### src/rtl/wb_port_arbiter_if.sv
// ---------------------------------------------------------------------------
// wb_port_arbiter_if
//
// Bundles every signal between the two writeback producers (execute path A,
// memory path B), the register-file write port and the arbiter itself.
//
//   master modport : producer / register-file side (drives requests,
//                    observes ready, the write bundle and occupancy)
//   slave  modport : wb_port_arbiter side
//
// Signals:
//   a_valid/a_ready/a_addr/a_data : execute-path write request handshake
//   b_valid/b_ready/b_addr/b_data : memory-path write request handshake
//   write_en/write_addr/write_data: registered register-file write
//   a_count/b_count               : queue occupancies
// ---------------------------------------------------------------------------
interface wb_port_arbiter_if #(
    parameter int DEPTH = 2,
    parameter int AW    = 5,
    parameter int DW    = 32
);
    localparam int CW = $clog2(DEPTH) + 1;

    logic          a_valid;
    logic          a_ready;
    logic [AW-1:0] a_addr;
    logic [DW-1:0] a_data;

    logic          b_valid;
    logic          b_ready;
    logic [AW-1:0] b_addr;
    logic [DW-1:0] b_data;

    logic          write_en;
    logic [AW-1:0] write_addr;
    logic [DW-1:0] write_data;

    logic [CW-1:0] a_count;
    logic [CW-1:0] b_count;

    modport master (
        output a_valid, a_addr, a_data,
        output b_valid, b_addr, b_data,
        input  a_ready, b_ready,
        input  write_en, write_addr, write_data,
        input  a_count, b_count
    );

    modport slave (
        input  a_valid, a_addr, a_data,
        input  b_valid, b_addr, b_data,
        output a_ready, b_ready,
        output write_en, write_addr, write_data,
        output a_count, b_count
    );
endinterface

### src/rtl/wb_port_arbiter.sv
// ---------------------------------------------------------------------------
// wb_port_arbiter
//
// Shares the single register-file write port between the execute path (A)
// and the memory path (B). Each path owns a small in-order FIFO behind a
// valid/ready handshake; a round-robin arbiter drains at most one entry per
// cycle into a registered write_en/write_addr/write_data bundle.
//
// Ports:
//   clk   : clock, all state on posedge
//   reset : synchronous, active-high
//   bus   : wb_port_arbiter_if.slave (request handshakes, write bundle,
//           queue occupancies)
//
// Entries addressed to register 0 are popped and consume their grant, but
// never raise write_en.
// ---------------------------------------------------------------------------

// ---------------------------------------------------------------------------
// wb_port_queue
//
// Circular in-order FIFO of {addr, data} used for each requester.
//
// Ports:
//   clk, reset            : clock / synchronous active-high reset
//   in_valid/in_ready     : push handshake (in_addr, in_data)
//   pop                   : remove the head entry (caller guarantees non-empty)
//   head_addr/head_data   : current head entry
//   not_empty, count      : occupancy
// ---------------------------------------------------------------------------
module wb_port_queue #(
    parameter int DEPTH = 2,
    parameter int AW    = 5,
    parameter int DW    = 32
) (
    input  logic                       clk,
    input  logic                       reset,
    input  logic                       in_valid,
    output logic                       in_ready,
    input  logic [AW-1:0]              in_addr,
    input  logic [DW-1:0]              in_data,
    input  logic                       pop,
    output logic [AW-1:0]              head_addr,
    output logic [DW-1:0]              head_data,
    output logic                       not_empty,
    output logic [$clog2(DEPTH):0]     count
);
    localparam int PW = $clog2(DEPTH);
    localparam int CW = PW + 1;

    logic [AW-1:0] addr_mem [DEPTH];
    logic [DW-1:0] data_mem [DEPTH];

    logic [PW-1:0] rd_ptr_q, rd_ptr_d;
    logic [PW-1:0] wr_ptr_q, wr_ptr_d;
    logic [CW-1:0] count_q,  count_d;
    logic          push;

    // Ready looks only at the registered count: a full queue refuses a push
    // even in a cycle where it is also being popped.
    assign in_ready  = !reset && (count_q < CW'(DEPTH));
    assign push      = in_valid && in_ready;
    assign not_empty = (count_q != '0);
    assign head_addr = addr_mem[rd_ptr_q];
    assign head_data = data_mem[rd_ptr_q];
    assign count     = count_q;

    // Pointers are exactly PW bits wide, so wrapping modulo DEPTH is free.
    always_comb begin
        rd_ptr_d = rd_ptr_q;
        wr_ptr_d = wr_ptr_q;
        count_d  = count_q;
        if (push) begin
            wr_ptr_d = wr_ptr_q + PW'(1);
        end
        if (pop) begin
            rd_ptr_d = rd_ptr_q + PW'(1);
        end
        case ({push, pop})
            2'b10:   count_d = count_q + CW'(1);
            2'b01:   count_d = count_q - CW'(1);
            default: count_d = count_q;
        endcase
    end

    always_ff @(posedge clk) begin
        if (reset) begin
            rd_ptr_q <= '0;
            wr_ptr_q <= '0;
            count_q  <= '0;
        end else begin
            rd_ptr_q <= rd_ptr_d;
            wr_ptr_q <= wr_ptr_d;
            count_q  <= count_d;
        end
    end

    // Storage carries no reset; push is already blocked while reset is high.
    always_ff @(posedge clk) begin
        if (push) begin
            addr_mem[wr_ptr_q] <= in_addr;
            data_mem[wr_ptr_q] <= in_data;
        end
    end
endmodule

module wb_port_arbiter #(
    parameter int DEPTH = 2,
    parameter int AW    = 5,
    parameter int DW    = 32
) (
    input  logic                  clk,
    input  logic                  reset,
    wb_port_arbiter_if.slave      bus
);
    localparam int CW = $clog2(DEPTH) + 1;

    typedef enum logic {
        GRANT_A = 1'b0,
        GRANT_B = 1'b1
    } side_e;

    // Queue-side signals
    logic          a_ready, b_ready;
    logic          a_pop, b_pop;
    logic          a_not_empty, b_not_empty;
    logic [AW-1:0] a_head_addr, b_head_addr;
    logic [DW-1:0] a_head_data, b_head_data;
    logic [CW-1:0] a_count, b_count;

    // Arbiter state and registered write bundle
    side_e         last_grant_q, last_grant_d;
    logic          write_en_q,   write_en_d;
    logic [AW-1:0] write_addr_q, write_addr_d;
    logic [DW-1:0] write_data_q, write_data_d;

    logic [AW-1:0] sel_addr;
    logic [DW-1:0] sel_data;
    logic          any_grant;

    wb_port_queue #(
        .DEPTH (DEPTH),
        .AW    (AW),
        .DW    (DW)
    ) u_a_queue (
        .clk       (clk),
        .reset     (reset),
        .in_valid  (bus.a_valid),
        .in_ready  (a_ready),
        .in_addr   (bus.a_addr),
        .in_data   (bus.a_data),
        .pop       (a_pop),
        .head_addr (a_head_addr),
        .head_data (a_head_data),
        .not_empty (a_not_empty),
        .count     (a_count)
    );

    wb_port_queue #(
        .DEPTH (DEPTH),
        .AW    (AW),
        .DW    (DW)
    ) u_b_queue (
        .clk       (clk),
        .reset     (reset),
        .in_valid  (bus.b_valid),
        .in_ready  (b_ready),
        .in_addr   (bus.b_addr),
        .in_data   (bus.b_data),
        .pop       (b_pop),
        .head_addr (b_head_addr),
        .head_data (b_head_data),
        .not_empty (b_not_empty),
        .count     (b_count)
    );

    // Round-robin grant: an uncontested side always wins; when both hold
    // entries the side that did not win last time is chosen. The grant pops
    // the queue on the same edge that registers the write bundle.
    always_comb begin
        a_pop        = a_not_empty && (!b_not_empty || (last_grant_q == GRANT_B));
        b_pop        = b_not_empty && (!a_not_empty || (last_grant_q == GRANT_A));
        any_grant    = a_pop || b_pop;
        sel_addr     = b_pop ? b_head_addr : a_head_addr;
        sel_data     = b_pop ? b_head_data : a_head_data;

        last_grant_d = last_grant_q;
        if (a_pop) begin
            last_grant_d = GRANT_A;
        end else if (b_pop) begin
            last_grant_d = GRANT_B;
        end

        // x0 writes are swallowed: the grant is used up but the port idles
        // and the previous address/data stay on the bus.
        write_en_d   = any_grant && (sel_addr != '0);
        write_addr_d = write_en_d ? sel_addr : write_addr_q;
        write_data_d = write_en_d ? sel_data : write_data_q;
    end

    // last_grant resets to B so that A wins the first contested cycle.
    always_ff @(posedge clk) begin
        if (reset) begin
            last_grant_q <= GRANT_B;
            write_en_q   <= 1'b0;
            write_addr_q <= '0;
            write_data_q <= '0;
        end else begin
            last_grant_q <= last_grant_d;
            write_en_q   <= write_en_d;
            write_addr_q <= write_addr_d;
            write_data_q <= write_data_d;
        end
    end

    assign bus.a_ready    = a_ready;
    assign bus.b_ready    = b_ready;
    assign bus.a_count    = a_count;
    assign bus.b_count    = b_count;
    assign bus.write_en   = write_en_q;
    assign bus.write_addr = write_addr_q;
    assign bus.write_data = write_data_q;
endmodule

### src/flat_wrapper.sv
// flat-port wrapper written by rule: the top's interface ports become plain ports
module wb_port_arbiter_flat 
#(
    parameter int DEPTH = 2,
    parameter int AW    = 5,
    parameter int DW    = 32
)
  (clk, reset, bus_a_valid, bus_a_addr, bus_a_data, bus_b_valid, bus_b_addr, bus_b_data, bus_a_ready, bus_b_ready, bus_write_en, bus_write_addr, bus_write_data, bus_a_count, bus_b_count);
  wb_port_arbiter_if #(.DEPTH(DEPTH), .AW(AW), .DW(DW)) bus_i ();
  input  logic clk;
  input  logic reset;
  input wire logic [$bits(bus_i.a_valid)-1:0] bus_a_valid;
  input wire logic [$bits(bus_i.a_addr)-1:0] bus_a_addr;
  input wire logic [$bits(bus_i.a_data)-1:0] bus_a_data;
  input wire logic [$bits(bus_i.b_valid)-1:0] bus_b_valid;
  input wire logic [$bits(bus_i.b_addr)-1:0] bus_b_addr;
  input wire logic [$bits(bus_i.b_data)-1:0] bus_b_data;
  output wire logic [$bits(bus_i.a_ready)-1:0] bus_a_ready;
  output wire logic [$bits(bus_i.b_ready)-1:0] bus_b_ready;
  output wire logic [$bits(bus_i.write_en)-1:0] bus_write_en;
  output wire logic [$bits(bus_i.write_addr)-1:0] bus_write_addr;
  output wire logic [$bits(bus_i.write_data)-1:0] bus_write_data;
  output wire logic [$bits(bus_i.a_count)-1:0] bus_a_count;
  output wire logic [$bits(bus_i.b_count)-1:0] bus_b_count;
  assign bus_i.a_valid = bus_a_valid;
  assign bus_i.a_addr = bus_a_addr;
  assign bus_i.a_data = bus_a_data;
  assign bus_i.b_valid = bus_b_valid;
  assign bus_i.b_addr = bus_b_addr;
  assign bus_i.b_data = bus_b_data;
  assign bus_a_ready = bus_i.a_ready;
  assign bus_b_ready = bus_i.b_ready;
  assign bus_write_en = bus_i.write_en;
  assign bus_write_addr = bus_i.write_addr;
  assign bus_write_data = bus_i.write_data;
  assign bus_a_count = bus_i.a_count;
  assign bus_b_count = bus_i.b_count;
  wb_port_arbiter #(.DEPTH(DEPTH), .AW(AW), .DW(DW)) u_core (.clk(clk), .reset(reset), .bus(bus_i));
endmodule
### config.mk
export PLATFORM = ihp-sg13g2
export DESIGN_NAME = wb_port_arbiter_flat
export DESIGN_NICKNAME = d
export VERILOG_FILES = /design/src/rtl/wb_port_arbiter_if.sv /design/src/rtl/wb_port_arbiter.sv /design/src/flat_wrapper.sv
export SDC_FILE = /design/constraint.sdc
export NUM_CORES = 1
export LEC_CHECK = 0
export BUFFER_PORTS_ARGS = -buffer_cell sg13g2_buf_2
export CAP_MARGIN = 10
export CELL_PAD_IN_SITES_DETAIL_PLACEMENT = 0
export CELL_PAD_IN_SITES_GLOBAL_PLACEMENT = 1
export CORE_AREA = 20 20 229 232
export DETAILED_ROUTE_END_ITERATION = 10
export DIE_AREA = 0 0 249 252
export GPL_TIMING_DRIVEN = 0
export PLACE_DENSITY = 0.72
export SETUP_SLACK_MARGIN = 0.5
export SLEW_MARGIN = 30
export SYNTH_ARGS = -nofsm -noshare
export SYNTH_HDL_FRONTEND = slang
export SYNTH_HIERARCHICAL = 1
export SYNTH_SLANG_ARGS = --single-unit
### constraint.sdc
create_clock -name clk -period 2.8 [get_ports clk]
set_clock_uncertainty 0.2 [all_clocks]
set_input_delay 0.42 -clock clk [delete_from_list [all_inputs] [get_ports clk]]
set_output_delay 0.42 -clock clk [all_outputs]
set_load 0.01 [all_outputs]
==> flow_summary_export.csv, run 1 <==
group,metric,value,unit
logic_synthesis,synth.cell_area,0.01730,mm2
logic_synthesis,synth_cells,718,
setup_path,timing.critical_path.arrival,2.19,ns
final_layout,antenna-diode-count,0,
global_routing,first_global_vias,6803,
route,wl_per_cell,29.17,um
floorplan,dieHeight,252,um
min_path,min_path_type,"input port to register",
route,viasPerCell,5.270,
cts,clkTransAtPathRegs,0.03,ns
power,peakVddDrop,7.803,mV
floorplan,die-area,0.06275,mm2
logic_synthesis,synth_cell_type_count,30,
global_routing,grt_pass1_wl,49270,um
floorplan,io-pin-count,122,
cts,cts_htree_levels,5,
power,power_density,579.3,mW/mm2
global_routing,grt_usage,7.116,%
timing,setup_tns,0,ns
logic_synthesis,ys_seq_area_share,55.79,%
placement,globalplace.congestion,0.4985,
final_layout,final_cell_mix,"mux2_1, dfrbpq_1, tiehi, buf_2, buf_1",
floorplan,coreArea,0.04341,mm2
floorplan,taps,0,
route,vias,6018,
timing,slew_violations,0,
cts,cts_root_buffer,"buf_8",
timing,hold_viol_final,0,
logic_synthesis,synth-simple-area-share,5.989,%
placement,dp_hpwl,26920,um
placement,io_buffers,121,
global_routing,grt_max_degree,17,
final_layout,fin_area,0.02182,mm2
global_routing,grt.overflow.total,0,
setup_path,r2r_slack,0.67,ns
final_layout,nets,1217,
status,failed_checks,"fanout limit",
final_layout,syn_to_final_growth,26.13,%
route,antenna_left,0,
logic_synthesis,synth_warnings,6,
setup_path,required,2.86,ns
floorplan,dieWidth,249,um
route,drt_iter0_drc,201,
setup_path,worst_setup_path_start_kind,"register",
timing,rsz0062_at_grt,"no",
logic_synthesis,synth_compound_area_share,4.835,%
status,outcome,"finished with violations",
cts,cts_tree,"done",
cts,cts_inserted_buffers,49,
route,drt_wl_total,33310,um
route,dr.pass1.iters,4,
setup_path,worstPathMaxFanout,8,
logic_synthesis,muxShareOfSynthArea,26.86,%
timing,relSlewSlack,85.69,%
logic_synthesis,synth-seq-cells,197,
timing,drv_fanout,1,
timing,setup_viol,0,
floorplan,initial_core_util,39.85,%
cts,cts_buffer_depth,3,
setup_path,critPathCaptureType,"register",
cts,clock_latency,0.38,ns
timing,period_minus_slack,2.132,ns
timing,fmax,469.0,MHz
setup_path,critical_path_class,"register to register",
final_layout,drive_gt1_share,21.63,%
placement,place_area,0.02020,mm2
logic_synthesis,synth_xor_area_share,0.6713,%
cts,cts_hold_buf,0,
flow_run,cap_viol_max_count,0,
logic_synthesis,avgSynthCellArea,24.09,um2
logic_synthesis,synth_comb_area_leader,"multiplexers",
route,drc,0,
global_routing,antenna_found_initial,0,
timing,max_slew.worst_pin.slew,0.3589,ns
cts,clkSinkCount,197,
power,p_leak,1509,nW
final_layout,final_common_cell,"mux2_1",
timing,post-route-period-util,76.14,%
floorplan,rows,55,
## per-stage QoR
stage | setup WS (ns) | cells | total power, mW | hold WS (ns) | utilization [%]
global route | 0.5260 | 1142 | 13.30 | 0.01040 | 50.26
global placement | 0.8319 | 1033 | 9.860 | 0.1086 | 45.62
CTS | 0.5110 | 1141 | 12.73 | 0.01053 | 50.21
detailed placement | -0.2320 | 1087 | 10.08 | 0.1095 | 46.52
floorplan | 1.120 | 912 | 8.934 | 0.09875 | -
finish | 0.6680 | 1142 | 12.64 | 0.04015 | 50.26
## cells by family after synthesis
group                     Yosys count
AOI/OAI and AO/OA                  89
xor gates and xnor gates            8
buffers and inverters              58
DFF                               197
muxes                             254
other                               3
and+or+nand+nor                   109
## flip-flops by register name (all words and copies together) (netlist names), named ones only
register / flops
u_core/bus.write_addr: 5
u_core/bus.write_data: 32
u_core/bus.write_en: 1
u_core/last_grant_q: 1
u_core/u_a_queue/addr_mem: 10
u_core/u_a_queue/count: 2
u_core/u_a_queue/data_mem: 64
u_core/u_a_queue/rd_ptr_q: 1
u_core/u_a_queue/wr_ptr_q: 1
u_core/u_b_queue/addr_mem: 10
u_core/u_b_queue/count: 2
u_core/u_b_queue/data_mem: 64
u_core/u_b_queue/rd_ptr_q: 1
u_core/u_b_queue/wr_ptr_q: 1
## cells in the mapped netlist, drive strengths merged
cell type / instances / area share (%)
a21o: 5 / 0.37
buf: 53 / 5.6
nor4: 2 / 0.25
tiehi: 3 / 0.13
o21ai: 41 / 2.2
or3: 2 / 0.15
or2: 1 / 0.052
xor2: 2 / 0.17
inv: 5 / 0.16
a22oi: 3 / 0.19
nor2: 15 / 0.67
nand2b: 5 / 0.39
nand3: 38 / 2.0
nand3b: 1 / 0.073
nor2b: 39 / 2.0
nand2: 1 / 0.063
xnor2: 6 / 0.50
and3: 2 / 0.15
dfrbpq: 197 / 56
mux2: 254 / 27
a21oi: 40 / 2.1
and2: 3 / 0.16
## layout make-up
class	instances	area, um2
tie	197	1430
inverter	5	27.22
sequential	197	9651
fill	2397	21590
clock inverter	5	27.22
multi-input combinational	460	6637
buffer	53	968.9
clock buffer	49	1504
timing repair buffer	176	1573
## final timing paths
check / startpoint / endpoint / depth (start not counted)
min reg2reg: u_core/u_b_queue/data_mem[0][11]$_DFFE_PP_ / u_core/u_b_queue/data_mem[0][11]$_DFFE_PP_ / 1
max: register / u_core/bus.write_data[18]$_SDFFE_PP0P_ / 13
max reg2reg: register / u_core/bus.write_data[18]$_SDFFE_PP0P_ / 13
min: bus_a_data[12] / u_core/u_a_queue/data_mem[1][12]$_DFFE_PP_ / 2
## metal layers
| metal | wire, um | up-vias | part of all wire (%) | track usage, % |
|---|---|---|---|---|
| Metal1 | - | 3374 | - | - |
| Metal3 | 15620 | 54 | 47 | 12.12 |
| Metal2 | 17400 | 2586 | 52 | 16.76 |
| Metal5 | 29 | - | 0.087 | 0 |
| Metal4 | 266 | 4 | 0.80 | 0 |
## where the power goes
group	switching (mW)	internal, mW
combinational	1.67	2.42
sequential	0.420	5.57
clock	0.856	1.70
total	2.94	9.69
## repair_timing
| action | in CTS | in global routing |
|---|---|---|
| setup endpoints to repair | 35 | 24 |
| resized for setup | 17 | 3 |
| setup buffers | 0 | 1 |
| pin swaps | 1 | 2 |
## critical path, cell delays in order (launching register included)
cell and delay [ns]:
dfrbpq_1 0.17, buf_2 0.10, buf_4 0.14, buf_2 0.11
buf_4 0.14, mux2_2 0.22, nor4_2 0.14, nand2b_2 0.07
a22oi_1 0.13, buf_8 0.11, buf_8 0.10, buf_16 0.08
buf_4 0.12, mux2_1 0.17
(Power assumes the default switching activity.)
==> run 2: changes to the inputs <==
--- a/config.mk
+++ b/config.mk
@@ -13,7 +13,7 @@
 export DETAILED_ROUTE_END_ITERATION = 10
 export DIE_AREA = 0 0 249 252
 export GPL_TIMING_DRIVEN = 0
-export PLACE_DENSITY = 0.72
+export PLACE_DENSITY = 0.75
 export SETUP_SLACK_MARGIN = 0.5
 export SLEW_MARGIN = 30
 export SYNTH_ARGS = -nofsm -noshare
==> constraint.sdc (replaced) <==
create_clock -name clk -period 1.9 [get_ports clk]
set_clock_uncertainty 0.2 [all_clocks]
set_input_delay 0.285 -clock clk [delete_from_list [all_inputs] [get_ports clk]]
set_output_delay 0.285 -clock clk [all_outputs]
set_load 0.01 [all_outputs]
==> run 2 against run 1 <==
  * The flow still finishes with violations (fanout limit)
  * Setup slack worse by 0.56 ns
  * Wire length rose by 7.4%
  * Core utilization grew 6.2 points
  * Die area unchanged
  * First-iteration DRC count stayed put
  * Via count increased by 10%
  * Total power is 60% higher
  * Critical path depth decreased by 1
  * Critical endpoint is now u_core/bus.write_data[5]$_SDFFE_PP0P_
==> flow_summary_export.csv, run 2 (same netlist as run 1, synthesis figures left out) <==
group,metric,value,unit
status,outcome,"finished with violations",
status,failed_checks,"fanout limit",
final_layout,antenna-diode-count,0,
final_layout,multi_input_area,0.006661,mm2
cts,cts_buffer_depth,3,
setup_path,critical_path_class,"register to register",
power,switching_share,23.30,%
setup_path,cp_slowest_cell,"dfrbpq_2",
power,p_comb_share,37.7,%
global_routing,grt_pass1_wl,52520,um
setup_path,critPathMaxStageDelay,0.19,ns
final_layout,fin_area,0.02450,mm2
final_layout,drive_gt1_share,23.37,%
final_layout,final_cell_mix,"mux2_1, tiehi, dfrbpq_1, buf_2, buf_1",
floorplan,taps,0,
power,peakVddDrop,12.86,mV
global_routing,first_global_vias,7422,
route,vias,6624,
timing,relSlewSlack,87.83,%
min_path,worstHoldStart,"bus_b_valid",
floorplan,rows,55,
cts,cts_root_buffer,"buf_8",
floorplan,dieWidth,249,um
placement,dp_hpwl,27330,um
timing,post-route-period-util,94.55,%
timing,fmax,556.7,MHz
placement,io_buffers,121,
timing,hold_viol_final,0,
route,dr.pass1.iters,4,
timing,slew_violations,0,
final_layout,nFillCells,2249,
power,p_leak,1401,nW
global_routing,antenna_found_initial,0,
route,drt_iter0_drc,201,
cts,clkSinkCount,197,
route,drc,0,
setup_path,required,1.96,ns
timing,drv_fanout,1,
cts,cts_inserted_buffers,49,
power,internal_power,15.53,mW
final_layout,nets,1350,
cts,clock_latency,0.38,ns
cts,cts_tree,"done",
floorplan,io-pin-count,122,
setup_path,crit_chain,"buf_8 -> buf_4 -> buf_16 -> mux2_1 -> nor4_2 -> nand2b_2 -> a22oi_1 -> buf_8 -> buf_16 -> buf_16 -> buf_16 -> mux2_1",
global_routing,grt_usage,7.502,%
power,clkPwrFrac,18.7,%
setup_path,crit_top_cell,"buf_16",
floorplan,die-area,0.06275,mm2
flow_run,cap_viol_max_count,0,
placement,dp.cells,1085,
timing,setup_viol,0,
final_layout,syn_to_final_growth,41.63,%
route,wl_per_cell,28.06,um
route,antenna_left,0,
setup_path,cp_num_buf_inv,7,
timing,period_minus_slack,1.796,ns
placement,globalplace.congestion,0.4935,
power,p_seq_share,43.7,%
timing,max_slew.worst_pin.slew,0.3051,ns
setup_path,timing.critical_path.arrival,1.85,ns
cts,clkTransAtPathRegs,0.03,ns
cts,cts_htree_levels,5,
global_routing,grt.overflow.total,0,
setup_path,worstPathMaxFanout,8,
placement,place_area,0.02036,mm2
final_layout,final-seq-area,0.009662,mm2
power,p_switching,4.716,mW
timing,timing.hold.ws,0.02417,ns
setup_path,path_delay_family,"buffers and inverters",
final_layout,final_common_cell,"mux2_1",
route,viasPerCell,5.195,
floorplan,dieHeight,252,um
power,power,20.24,mW
floorplan,coreArea,0.04341,mm2
floorplan,initial_core_util,39.85,%
timing,rsz0062_at_grt,"yes",
power,power_density,826.3,mW/mm2
setup_path,worst_setup_path_start_kind,"register",
final_layout,final_cells,1275,
route,drt_wl_total,35780,um
global_routing,grt_max_degree,17,
setup_path,critPathCaptureType,"register",
min_path,min_path_type,"input port to register",
[run 2: cell types whose count changed in the layout (fill, tap and decap cells not counted), sizes merged]
cell	change
buf	+56
dlygate4sd3	+75
dlygate4sd2	+2
[run 2: routing by layer]
layer / routed length, um / track usage, % / vias up
Metal2: 19140 / 17.91 / 2909
Metal5: 5 / 0 / -
Metal3: 16270 / 12.59 / 76
Metal4: 361 / 0 / 2
Metal1: - / - / 3637
[run 2: final cells by class]
type / count / share of cell area (%)
sequential: 197 / 39.44
buffer: 53 / 4.851
clock buffer: 49 / 6.139
timing repair buffer: 309 / 16.30
clock inverter: 5 / 0.1111
tie: 197 / 5.836
multi-input combinational: 460 / 27.19
inverter: 5 / 0.1407
[run 2: power groups by stage]
stage	logic [mW]	clock network [mW]	registers, mW
6_report	7.63	3.78	8.84
5_1_grt	8.23	4.01	8.99
4_1_cts	7.24	3.84	8.86
3_5_place_dp	6.13	0	8.90
3_3_place_gp	5.84	0	8.86
2_1_floorplan	4.63	0	8.71
[run 2: timing repair]
item                                    in CTS  in global routing
endpoints found under the setup margin     149                118
resized for setup                           88                 45
hold buffers                                77                  0
cloned                                       0                  0
endpoints found under the hold margin      154                  0
setup buffers                               32                 25
pin swaps                                    6                 11
[run 2: final timing paths]
path | slack [ns] | endpoint | cells past startpoint
max reg2reg | 0.10 | u_core/bus.write_data[5]$_SDFFE_PP0P_ | 12
max | 0.10 | u_core/bus.write_data[5]$_SDFFE_PP0P_ | 12
min | 0.02 | u_core/u_b_queue/count[1]$_SDFFE_PP0P_ | 4
min reg2reg | 0.11 | u_core/u_b_queue/data_mem[0][24]$_DFFE_PP_ | 1
[run 2: tightest hold or removal path: stages]
cell and delay, ns:
buf_2 0.06, and2_1 0.07, a22oi_1 0.07, a21oi_1 0.07
[run 2: stage by stage]
step	setup TNS (ns)	setup slack, ns	util, %
floorplan	0	0.3588	-
global placement	0	0.1666	46.03
detailed placement	-46.25	-1.095	46.90
CTS	0	0.05366	55.15
global route	0	0.02334	56.44
finish	0	0.1036	56.44
==> run 3: changes to the inputs <==
--- a/config.mk
+++ b/config.mk
@@ -14,6 +14,7 @@
 export DIE_AREA = 0 0 249 252
 export GPL_TIMING_DRIVEN = 0
 export PLACE_DENSITY = 0.75
+export RECOVER_POWER = 100
 export SETUP_SLACK_MARGIN = 0.5
 export SLEW_MARGIN = 30
 export SYNTH_ARGS = -nofsm -noshare
==> run 3 against run 2 <==
  * The run still ends with fanout limit unresolved
  * Combinational power down 4.5%
  * Sequential power about the same
  * Die area did not move
  * Critical path depth stayed put
  * Cell count stayed put
  * Worst hold slack improved by 0.00067 ns
  * Maximum frequency barely moved
  * Count of clock-buffer cells in the layout unchanged
  * Clock power about the same
  * Non-clock buffer count is the same
  * Setup slack got worse by 0.0013 ns
  * Critical endpoint unchanged
  * Largest cell class unchanged
==> flow_summary_export.csv, run 3 (same netlist as run 1, synthesis figures left out) <==
group,metric,value,unit
setup_path,required,1.95,ns
floorplan,dieWidth,249,um
global_routing,grt_max_degree,17,
final_layout,nets,1350,
status,failed_checks,"fanout limit",
timing,hold_viol_final,0,
cts,clkTransAtPathRegs,0.03,ns
setup_path,critical_path_class,"register to register",
route,drt_wl_total,35720,um
setup_path,critPathCaptureType,"register",
power,power_density,834.5,mW/mm2
route,dr.pass1.iters,4,
setup_path,worstPathMaxFanout,8,
setup_path,timing.critical_path.arrival,1.85,ns
cts,cts_inserted_buffers,49,
placement,globalplace.congestion,0.4935,
cts,clkSinkCount,197,
route,wl_metal3,16320,um
floorplan,initial_core_util,39.85,%
route,antenna_left,0,
route,viasPerCell,5.180,
timing,drv_fanout,1,
final_layout,final_cells,1275,
global_routing,antenna_found_initial,0,
floorplan,die-area,0.06275,mm2
status,outcome,"finished with violations",
power,peakVddDrop,12.93,mV
final_layout,final_cell_mix,"mux2_1, tiehi, dfrbpq_1, buf_1, buf_2",
floorplan,dieHeight,252,um
route,drt_iter0_drc,196,
setup_path,crit_top_cell,"buf_16",
route,drc,0,
timing,relSlewSlack,86.05,%
final_layout,fin_area,0.02383,mm2
timing,post-route-period-util,94.62,%
placement,dp.cells,1085,
cts,cts_tree,"done",
route,vias,6605,
timing,setup_viol,0,
min_path,min_path_type,"input port to register",
final_layout,syn_to_final_growth,37.77,%
final_layout,drive_gt1_share,16.86,%
timing,period_minus_slack,1.798,ns
timing,fmax,556.3,MHz
final_layout,nFillCells,2325,
floorplan,taps,0,
placement,dp_hpwl,27330,um
setup_path,cp_slowest_cell,"dfrbpq_2",
cts,cts_htree_levels,5,
timing,rsz0062_at_grt,"yes",
global_routing,grt_usage,7.502,%
cts,clock_latency,0.38,ns
floorplan,coreArea,0.04341,mm2
setup_path,worst_setup_path_start_kind,"register",
placement,io_buffers,121,
route,drt-metal2-wl,18760,um
floorplan,rows,55,
final_layout,antenna-diode-count,0,
setup_path,crit_chain,"buf_8 -> buf_4 -> buf_16 -> mux2_1 -> nor4_2 -> nand2b_2 -> a22oi_1 -> buf_8 -> buf_16 -> buf_16 -> buf_16 -> mux2_1",
floorplan,io-pin-count,122,
global_routing,grt_pass1_wl,52520,um
global_routing,first_global_vias,7422,
timing,slew_violations,0,
setup_path,critPathMaxStageDelay,0.19,ns
final_layout,final_common_cell,"mux2_1",
placement,place_area,0.02036,mm2
timing,max_slew.worst_pin.slew,0.3498,ns
power,p_leak,1414,nW
flow_run,cap_viol_max_count,0,
cts,cts_buffer_depth,3,
route,maxUsedRoutingLayer,"Metal4",
cts,cts_root_buffer,"buf_8",
route,wl_per_cell,28.01,um
route,metal4_length,637,um
global_routing,grt.overflow.total,0,
==> run 3: cell count changes in the layout (fill, tap and decap cells not counted), moves of 2 or more <==
cell	change
buf_1	+72
buf_16	-7
buf_2	-46
buf_4	-3
buf_8	-16
dfrbpq_1	+3
dfrbpq_2	-3
nand2b_1	+2
nand2b_2	-2
nor2_1	+4
nor2_2	-4
==> run 3: worst max-delay path: cells and delay by family, from the launching register on <==
kind	cells	cell delay, ns
compound gates	1	0.12
flops	1	0.19
simple gates	2	0.25
buf+inv	7	0.59
mux	2	0.32
==> run 3: final timing paths <==
path	endpoint	from	slack, ns	depth (start not counted)
worst max-delay path	u_core/bus.write_data[5]$_SDFFE_PP0P_	register	0.10	12
worst min-delay path	u_core/u_b_queue/count[1]$_SDFFE_PP0P_	bus_b_valid	0.02	4
worst max register to register	u_core/bus.write_data[5]$_SDFFE_PP0P_	register	0.10	12
worst min register to register	u_core/u_b_queue/data_mem[0][24]$_DFFE_PP_	u_core/u_b_queue/data_mem[0][24]$_DFFE_PP_	0.11	1
==> run 3: power breakdown <==
group / total [mW] / internal, mW / switching [mW]
Sequential: 8.82 / 8.21 / 0.612
Combinational: 7.29 / 4.51 / 2.78
Clock: 3.78 / 2.51 / 1.27
==> run 3: area by class of cell <==
cell class | count | area [um2] | area share, %
multi-input combinational | 460 | 6632 | 27.83
buffer | 53 | 870.9 | 3.654
timing repair buffer | 309 | 3678 | 15.43
clock buffer | 49 | 1504 | 6.311
inverter | 5 | 34.47 | 0.1447
clock inverter | 5 | 27.22 | 0.1142
tie | 197 | 1430 | 5.999
sequential | 197 | 9656 | 40.52
==> run 3: metrics by stage <==
| step | total power, mW | TNS (ns) | worst slack, ns | util [%] | hold slack [ns] |
|---|---|---|---|---|---|
| 2_1_floorplan | 13.33 | 0 | 0.3588 | - | 0.09875 |
| 4_1_cts | 19.94 | 0 | 0.05366 | 55.15 | 0.001006 |
| 3_3_place_gp | 14.70 | 0 | 0.1666 | 46.03 | 0.1079 |
| 5_1_grt | 20.88 | 0 | 0.01311 | 54.90 | 0.01535 |
| 3_5_place_dp | 15.04 | -46.25 | -1.095 | 46.90 | 0.1097 |
| 6_report | 19.89 | 0 | 0.1023 | 54.90 | 0.02484 |
==> run 3: metal layers <==
| layer | global-route usage, % | vias to the layer above |
|---|---|---|
| Metal1 | - | 3639 |
| Metal2 | 17.91 | 2885 |
| Metal3 | 12.59 | 81 |
| Metal4 | 0 | 0 |
| Metal5 | 0 | - |
==> run 3: timing repair <==
item	4_1_cts	5_1_grt
resized for setup	88	45
endpoints found under the setup margin	149	118
setup buffers	32	25
hold buffers	77	0
pin swaps	6	11
hold endpoints to repair	154	0
